$ cat src/rtl/fetch_stage32.sv
// KLP32 instruction fetch stage: owns the PC, addresses the combinational instruction
// memory and fills the IF/ID register under stall, flush and redirect control from decode/execute.
module fetch_stage32 #(
    parameter int unsigned    n        = 32,
    parameter logic [n-1:0]   RESET_PC = 32'h0000_0000,
    parameter logic [n-1:0]   NOP_INST = 32'h0000_0013
) (
    input  logic         clk,
    input  logic         rst_n,
    input  logic         stall,
    input  logic         flush,
    input  logic         redirect_valid,
    input  logic [n-1:0] redirect_pc,
    output logic [n-1:0] imem_addr,
    input  logic [n-1:0] imem_inst,
    output logic [n-1:0] ifid_inst,
    output logic [n-1:0] ifid_pc,
    output logic [n-1:0] ifid_pc4,
    output logic         ifid_valid,
    output logic         misalign_err,
    output logic [31:0]  fetch_count
);

    typedef enum logic [1:0] {
        BOOT = 2'd0,
        RUN  = 2'd1,
        HALT = 2'd2
    } fetch_state_e;

    fetch_state_e state_q;
    logic [n-1:0] pc_q;
    logic [n-1:0] pc_plus4;
    logic [n-1:0] ifid_inst_q;
    logic [n-1:0] ifid_pc_q;
    logic [n-1:0] ifid_pc4_q;
    logic         ifid_valid_q;
    logic         misalign_q;
    logic [31:0]  fetch_count_q;
    logic         redirect_misaligned;

    // Wraps modulo 2^n; a fetch past the top of the address space simply restarts at 0.
    assign pc_plus4            = pc_q + n'(4);
    assign redirect_misaligned = (redirect_pc[1:0] != 2'b00);

    // Driven from the PC register only, so the memory address never depends on same-cycle inputs.
    assign imem_addr = {2'b00, pc_q[n-1:2]};

    // NOTE: all state below uses non-blocking assignments so every register samples
    // the pre-edge values of its peers, independent of statement order.
    always_ff @(posedge clk or negedge rst_n) begin
        if (!rst_n) begin
            state_q       <= BOOT;
            pc_q          <= RESET_PC;
            ifid_inst_q   <= NOP_INST;
            ifid_pc_q     <= '0;
            ifid_pc4_q    <= '0;
            ifid_valid_q  <= 1'b0;
            misalign_q    <= 1'b0;
            fetch_count_q <= '0;
        end else begin
            case (state_q)
                BOOT: state_q <= RUN;
                RUN: begin
                    if (redirect_valid && redirect_misaligned) begin
                        misalign_q   <= 1'b1;
                        state_q      <= HALT;
                        ifid_inst_q  <= NOP_INST;
                        ifid_valid_q <= 1'b0;
                    end else if (redirect_valid) begin
                        pc_q         <= redirect_pc;
                        ifid_inst_q  <= NOP_INST;
                        ifid_valid_q <= 1'b0;
                    end else if (flush) begin
                        // The word fetched this cycle is dropped; PC still advances unless stalled.
                        ifid_inst_q  <= NOP_INST;
                        ifid_valid_q <= 1'b0;
                        if (!stall) pc_q <= pc_plus4;
                    end else if (!stall) begin
                        ifid_inst_q   <= imem_inst;
                        ifid_pc_q     <= pc_q;
                        ifid_pc4_q    <= pc_plus4;
                        ifid_valid_q  <= 1'b1;
                        pc_q          <= pc_plus4;
                        fetch_count_q <= fetch_count_q + 32'd1;
                    end
                end
                HALT: state_q <= HALT;
                default: state_q <= HALT;
            endcase
        end
    end

    assign ifid_inst    = ifid_inst_q;
    assign ifid_pc      = ifid_pc_q;
    assign ifid_pc4     = ifid_pc4_q;
    assign ifid_valid   = ifid_valid_q;
    assign misalign_err = misalign_q;
    assign fetch_count  = fetch_count_q;

endmodule
$ cat config.mk
export PLATFORM = asap7
export DESIGN_NAME = fetch_stage32
export DESIGN_NICKNAME = d
export VERILOG_FILES = /design/src/rtl/fetch_stage32.sv
export SDC_FILE = /design/constraint.sdc
export NUM_CORES = 1
export LEC_CHECK = 0
export ABC_AREA = 1
export BUFFER_PORTS_ARGS = -buffer_cell BUFx2_ASAP7_75t_R
export CORE_AREA = 2 2 18.5 18.7
export CORNER = BC
export CTS_CLUSTER_SIZE = 8
export DETAILED_ROUTE_END_ITERATION = 12
export DIE_AREA = 0 0 20.5 20.7
export GPL_TIMING_DRIVEN = 0
export PLACE_DENSITY = 0.8
export SLEW_MARGIN = 20
export SYNTH_ARGS = -nofsm -noshare
export SYNTH_HDL_FRONTEND = slang
export SYNTH_SLANG_ARGS = --single-unit
$ cat constraint.sdc
# times in ps, capacitances in fF
create_clock -name clk -period 170 [get_ports clk]
set_input_delay 25.5 -clock clk [delete_from_list [all_inputs] [get_ports clk]]
set_output_delay 25.5 -clock clk [all_outputs]
set_load 5 [all_outputs]
==> flow_summary.ini, run 1 <==
[run_status]
status = complete, but fails checks
violations = setup timing

[route]
drcViolationCount = 0
drt_pre_antenna_iters = 4
drt-total-wl_um = 4920
viasPerCell = 6.69
postRouteAntennaNets = 0
vias = 13200
wl_per_cell_um = 2.49
drtIter0Drc = 345

[worst_setup_path]
worst_setup_path_start_kind = flop
timing.rr.start = pc_q[5]
worstPathRequired_ps = 218
worstSetupPathType = flop to flop
arrival_ps = 249
reg2reg_setup_slack_ps = -31
endpoint_kind = flop
worstSetupStartpoint = pc_q[5]
r2r-end = pc_q[20]
critPathCapture = pc_q[20]
cp_max_fo = 6
r2r_cells = 8

[timing]
hold_violations = 0
clock-skew-final_ps = 6.55
worst_slew_pin_slew_ps = 91.7
finalSetupTns_ps = -3360
min_period_over_period = 1.18
relSlewSlack = 0.714
finalSetupViolations = 202
rsz0062_at_grt = true
setup_ws_ps = -30.9
fin_crit_ps = 201
finalMaxSlewViolations = 0
max_freq_mhz = 4980

[global_route]
grt_start_max_net_pins = 56
grt_pass1_vias = 11500
grt.total_usage = 0.121
grt_pass1_wl_um = 6480
grt_overflow = 0

[placement]
io_buffer_count = 227
dpl.hpwl_um = 2700
globalplace.congestion = 0.576
place_area_um2 = 166

[floorplanning]
dieArea_um2 = 424
coreArea_um2 = 270
die_w_um = 20.5
start_util = 0.502
ios = 231
die_h_um = 20.7
fp-row-count = 61

[pwr]
pwr-share-comb = 0.098
switching_share = 0.312
p_per_area_mw_per_mm2 = 11400
total_power_mw = 2.54
p_leak_nw = 172
p_int_mw = 1.75
power_frac_seq = 0.385
peakVddDrop_mv = 8.13
power.share.clock = 0.517
power_switching_mw = 0.793

[synth]
yosysMostFrequentCell = INVx1
synthCells = 994
synth_area_um2 = 136
synth_area_leaders = DFFASRHQNx1 45%, NOR2x1 9.1%, NAND2x1 6.8%
avgSynthCellArea_um2 = 0.137
synth_flop_cell = DFFASRHQNx1
yosys.area.top_type = DFFASRHQNx1
yosysWarnings = 1
yosys-top-cells-count = 194 x INVx1, 162 x DFFASRHQNx1, 142 x NOR2x1, 105 x NAND2x1, 77 x AO21x1
yosysUniqueCellTypes = 34
ys_seq_area_frac = 0.452
ys_ff_latch = 162
synth_top_area_frac = 0.452
synthArstFlopShare = 1.00

[cells_and_area]
layout.nets = 1909
stdcell_area_um2 = 223
fillerInstances = 972
synthToLayoutAreaGrowth_pct = 64.1
diodes = 0
utilization = 0.824
drive_gt1_frac = 0.521

[clock_tree]
clk_pin_slew_ps = 14
root_buffer = BUFx4
clock_path_buffers = 2
clock_sinks = 162
cts_tree = built
h-tree-depth = 4
clk_latency_ps = 67
cts_buffers = 17

[hold_path]
hold_path_class = input port to flop

[job]
drv_cap = 0
## metrics by stage
stage	setup WS [ps]	hold WS [ps]	std cells
final	-30.9	1.46	1975
after global routing	-36.1	0.265	1975
after CTS	-24.8	0.0793	1877
after detailed placement	-39.3	33.7	1508
after global placement	-145	38.0	1505
after floorplan	-20.0	-0.292	1156
## worst min path at each step
stage	slack [ps]	cells past startpoint	from	endpoint
after floorplan	-0.3	0	rst_n	ifid_inst[0]
after global placement	38	1	ifid_pc4[26]	ifid_pc4[26]
after detailed placement	34	1	rst_n	fetch_count[26]
after CTS	0.08	4	redirect_pc[4]	pc_q[4]
after global routing	0.3	4	redirect_pc[4]	pc_q[4]
final	1	4	redirect_pc[4]	pc_q[4]
## cell usage in the layout, fill, tap and decap left out, types with 17 or more instances in the layout
cell type / Yosys / layout
AND2x2: 23 / 17
AO21x1: 77 / 76
AO22x2: 0 / 23
AOI21x1: 43 / 43
BUFx12f: 0 / 40
BUFx2: 15 / 319
BUFx3: 15 / 265
BUFx6f: 8 / 71
DFFASRHQNx1: 162 / 162
INVx1: 194 / 136
INVx2: 6 / 47
INVx3: 1 / 17
NAND2x1: 105 / 81
NAND2x2: 7 / 31
NOR2x1: 142 / 123
NOR2x2: 6 / 25
OAI21x1: 42 / 42
TIEHIx1: 1 / 162
XOR2x2: 28 / 28
## state kept, by name, summed over array words and instances (netlist names)
name,flops
misalign_err,1
fetch_count,32
ifid_pc4,30
pc_q,32
ifid_pc,32
state_q,2
ifid_valid,1
ifid_inst,32
## area by class of cell
cell class | count | area [um2] | area share
clock inverter | 13 | 2.43 | 0.0109
multi-input combinational | 585 | 64.9 | 0.292
clock buffer | 19 | 3.62 | 0.0162
timing repair buffer | 670 | 62.3 | 0.280
tap | 122 | 3.56 | 0.0160
inverter | 202 | 10.2 | 0.0458
sequential | 162 | 61.4 | 0.276
tie | 164 | 7.17 | 0.0322
buffer | 38 | 7.13 | 0.0320
## metal layers
metal	vias to the layer above	wire [um]	GRT usage
M7	-	0	0
M6	0	0	0
M5	2	206	0.0273
M4	222	688	0.0435
M3	1254	2600	0.261
M2	7177	1420	0.254
M1	4567	-	-
## what timing repair did
action,in CTS,in global routing
cloned,10,11
hold buffers,168,0
endpoints found under the setup margin,222,256
pin swaps,68,88
gates resized for setup,273,160
setup buffers,162,90
hold endpoints to repair,123,0
## power groups by stage
stage,registers (mW),clock network [mW],logic (mW)
global route,0.978,1.35,0.259
floorplan,1.00,0,0.0718
detailed placement,1.00,0,0.151
CTS,0.980,1.31,0.236
global placement,1.01,0,0.140
finish,0.979,1.31,0.249
## kinds of logic (layout without fill, tap and decap cells)
group | count (synthesis) | in the layout | synth area share
compound gates | 217 | 217 | 0.175
xor+xnor | 35 | 35 | 0.0421
other cells | 2 | 164 | 0.000644
buf+inv | 245 | 942 | 0.0969
flops | 162 | 162 | 0.452
simple gates | 333 | 333 | 0.233
## critical path: stages (launching register included)
cell         delay (ps)
DFFASRHQNx1          52
NOR2x2               22
NAND2x2              16
NOR2x2               19
NAND3x2              25
INVx3                12
NAND2x2              15
AOI21x1               9
OAI21x1              11
Note: power is estimated with default switching activity, not from simulation.
==> run 2: changes to the inputs <==
--- a/config.mk
+++ b/config.mk
@@ -6,12 +6,13 @@
 export NUM_CORES = 1
 export LEC_CHECK = 0
 export ABC_AREA = 1
-export BUFFER_PORTS_ARGS = -buffer_cell BUFx2_ASAP7_75t_R
-export CORE_AREA = 2 2 18.5 18.7
+export CAP_MARGIN = 20
+export CORE_AREA = 2 2 17.5 17.7
 export CORNER = BC
 export CTS_CLUSTER_SIZE = 8
 export DETAILED_ROUTE_END_ITERATION = 12
-export DIE_AREA = 0 0 20.5 20.7
+export DIE_AREA = 0 0 19.5 19.7
+export DONT_BUFFER_PORTS = 1
 export GPL_TIMING_DRIVEN = 0
 export PLACE_DENSITY = 0.8
 export SLEW_MARGIN = 20
==> flow_summary.ini, run 2 (synthesis results as in run 1) <==
[timing]
relSlewSlack = 0.461
fin_crit_ps = 203
finalMaxSlewViolations = 0
clock-skew-final_ps = 5.84
max_freq_mhz = 4920
min_period_over_period = 1.20
hold_ws_ps = 1.37
finalSetupViolations = 185
worst_slew_pin_slew_ps = 172
hold_violations = 0
setup_ws_ps = -33.4
rsz0062_at_grt = true

[placement]
io_buffer_count = 0
dpl.hpwl_um = 2540
globalplace.congestion = 0.572

[pwr]
peakVddDrop_mv = 8.20
p_per_area_mw_per_mm2 = 13000
p_leak_nw = 137

[global_route]
grt_use_m3 = 0.278
grt_pass1_wl_um = 6290
top_usage_layer = M3
grt_pass1_vias = 10600
grtUsagem4 = 0.0645
grt_start_max_net_pins = 161
grt.total_usage = 0.130
grt_overflow = 0
grt_util_m2 = 0.258

[cells_and_area]
synthToLayoutAreaGrowth_pct = 46.2
layout.nets = 1630
layout_commonest_cell = BUFx2
diodes = 0
drive_gt1_frac = 0.446
most-common-layout-cells = 242 x BUFx2, 162 x DFFASRHQNx1, 162 x TIEHIx1
utilization = 0.835

[route]
wl_per_cell_um = 2.70
drcViolationCount = 0
vias = 11900
dr_wl_m3_um = 2290
drt-total-wl_um = 4560
wl_m2_um = 1270
drt_pre_antenna_iters = 4
postRouteAntennaNets = 0
drtIter0Drc = 242
wl_m4_um = 786
viasPerCell = 7.06

[worst_setup_path]
slowest_delay_ps = 46
arrival_ps = 252
worst_setup_path_start_kind = flop
cp_cell_sequence = INVx2 -> NAND2x1 -> INVx2 -> AND3x4 -> BUFx12f -> INVx11 -> BUFx12f -> BUFx12f -> AO21x1 -> AND2x2
cp_top_family = buffers and inverters
cpMostUsedCell = BUFx12f
worstPathRequired_ps = 218
cp_max_fo = 8
endpoint_kind = flop
cpMaxStageDelayCell = DFFASRHQNx1
worstSetupPathType = flop to flop
cp_num_buf_inv = 6

[clock_tree]
cts_tree = built
cts_buffers = 17
clk_latency_ps = 65
clk_pin_slew_ps = 15
h-tree-depth = 4
clock_path_buffers = 2
root_buffer = BUFx4
clock_sinks = 162

[run_status]
status = complete, but fails checks
violations = setup timing

[floorplanning]
ios = 231
start_util = 0.571
coreArea_um2 = 238
die_w_um = 19.5
die_h_um = 19.7
fp-row-count = 57
dieArea_um2 = 384

[job]
drv_cap = 0

[hold_path]
hold_path_class = input port to flop
==> run 2: changes by cell type in the layout (fill, tap and decap cells not counted), sizes merged <==
cell / change
CKINVDC: +4
BUF: -281
INV: -2
==> run 2: worst paths after layout <==
| path | startpoint | to | slack (ps) | cells after the start |
|---|---|---|---|---|
| min in group asynchronous | rst_n | ifid_inst[13] | 5 | 5 |
| hold reg to reg | ifid_pc4[26] | ifid_pc4[26] | 38 | 1 |
| setup / recovery | state_q[0] | ifid_pc4[19] | -33 | 10 |
| max in group asynchronous | rst_n | fetch_count[23] | 63 | 6 |
| setup reg to reg | state_q[0] | ifid_pc4[19] | -33 | 10 |
| hold / removal | redirect_pc[3] | pc_q[3] | 1 | 4 |
==> run 2: worst min-delay path: cells and delay by family <==
family,cells,cell delay [ps]
compound gates,2,29
buf+inv,1,11
simple gates,1,13
==> run 2: where the power goes <==
group	leakage, nW	switching (mW)	internal (mW)
sequential	18.4	0	0.979
combinational	114	0.133	0.113
clock	4.73	0.712	0.642
total	137	0.845	1.73
==> run 2: repair_timing <==
action	4_1_cts	5_1_grt
setup buffers	91	47
hold buffers	231	4
endpoints found under the hold margin	227	18
endpoints found under the setup margin	213	217
gates cloned	19	7
pin swaps	78	45
==> run 2: layout make-up <==
class                   instances  area (um2)
fillers                       864        39.2
tie cells                     164        7.17
inverters                     202        11.3
repair buffers                391        36.0
well taps                     114        3.32
plain buffers                  38        7.04
clock inverters                15        3.59
multi-input cells             585        65.3
clock buffers                  17        3.37
flip-flops and latches        162        61.4
==> run 2: per-stage QoR <==
step	TNS [ps]	setup WS [ps]	instances	power [mW]	area, um2
floorplan	-780	-20.0	1156	1.08	145
global placement	-2536	-37.8	1270	1.08	149
detailed placement	-2672	-39.8	1270	1.08	149
CTS	-2013	-25.9	1643	2.55	192
global route	-4395	-39.8	1688	2.63	198
finish	-3631	-33.4	1688	2.58	198
==> run 2: routing by layer <==
metal  vias up  part of all wire
M5           0             0.047
M2        6442              0.28
M3        1308              0.50
M1        4006                 -
M6           0                 0
M4         168              0.17
M7           -                 0
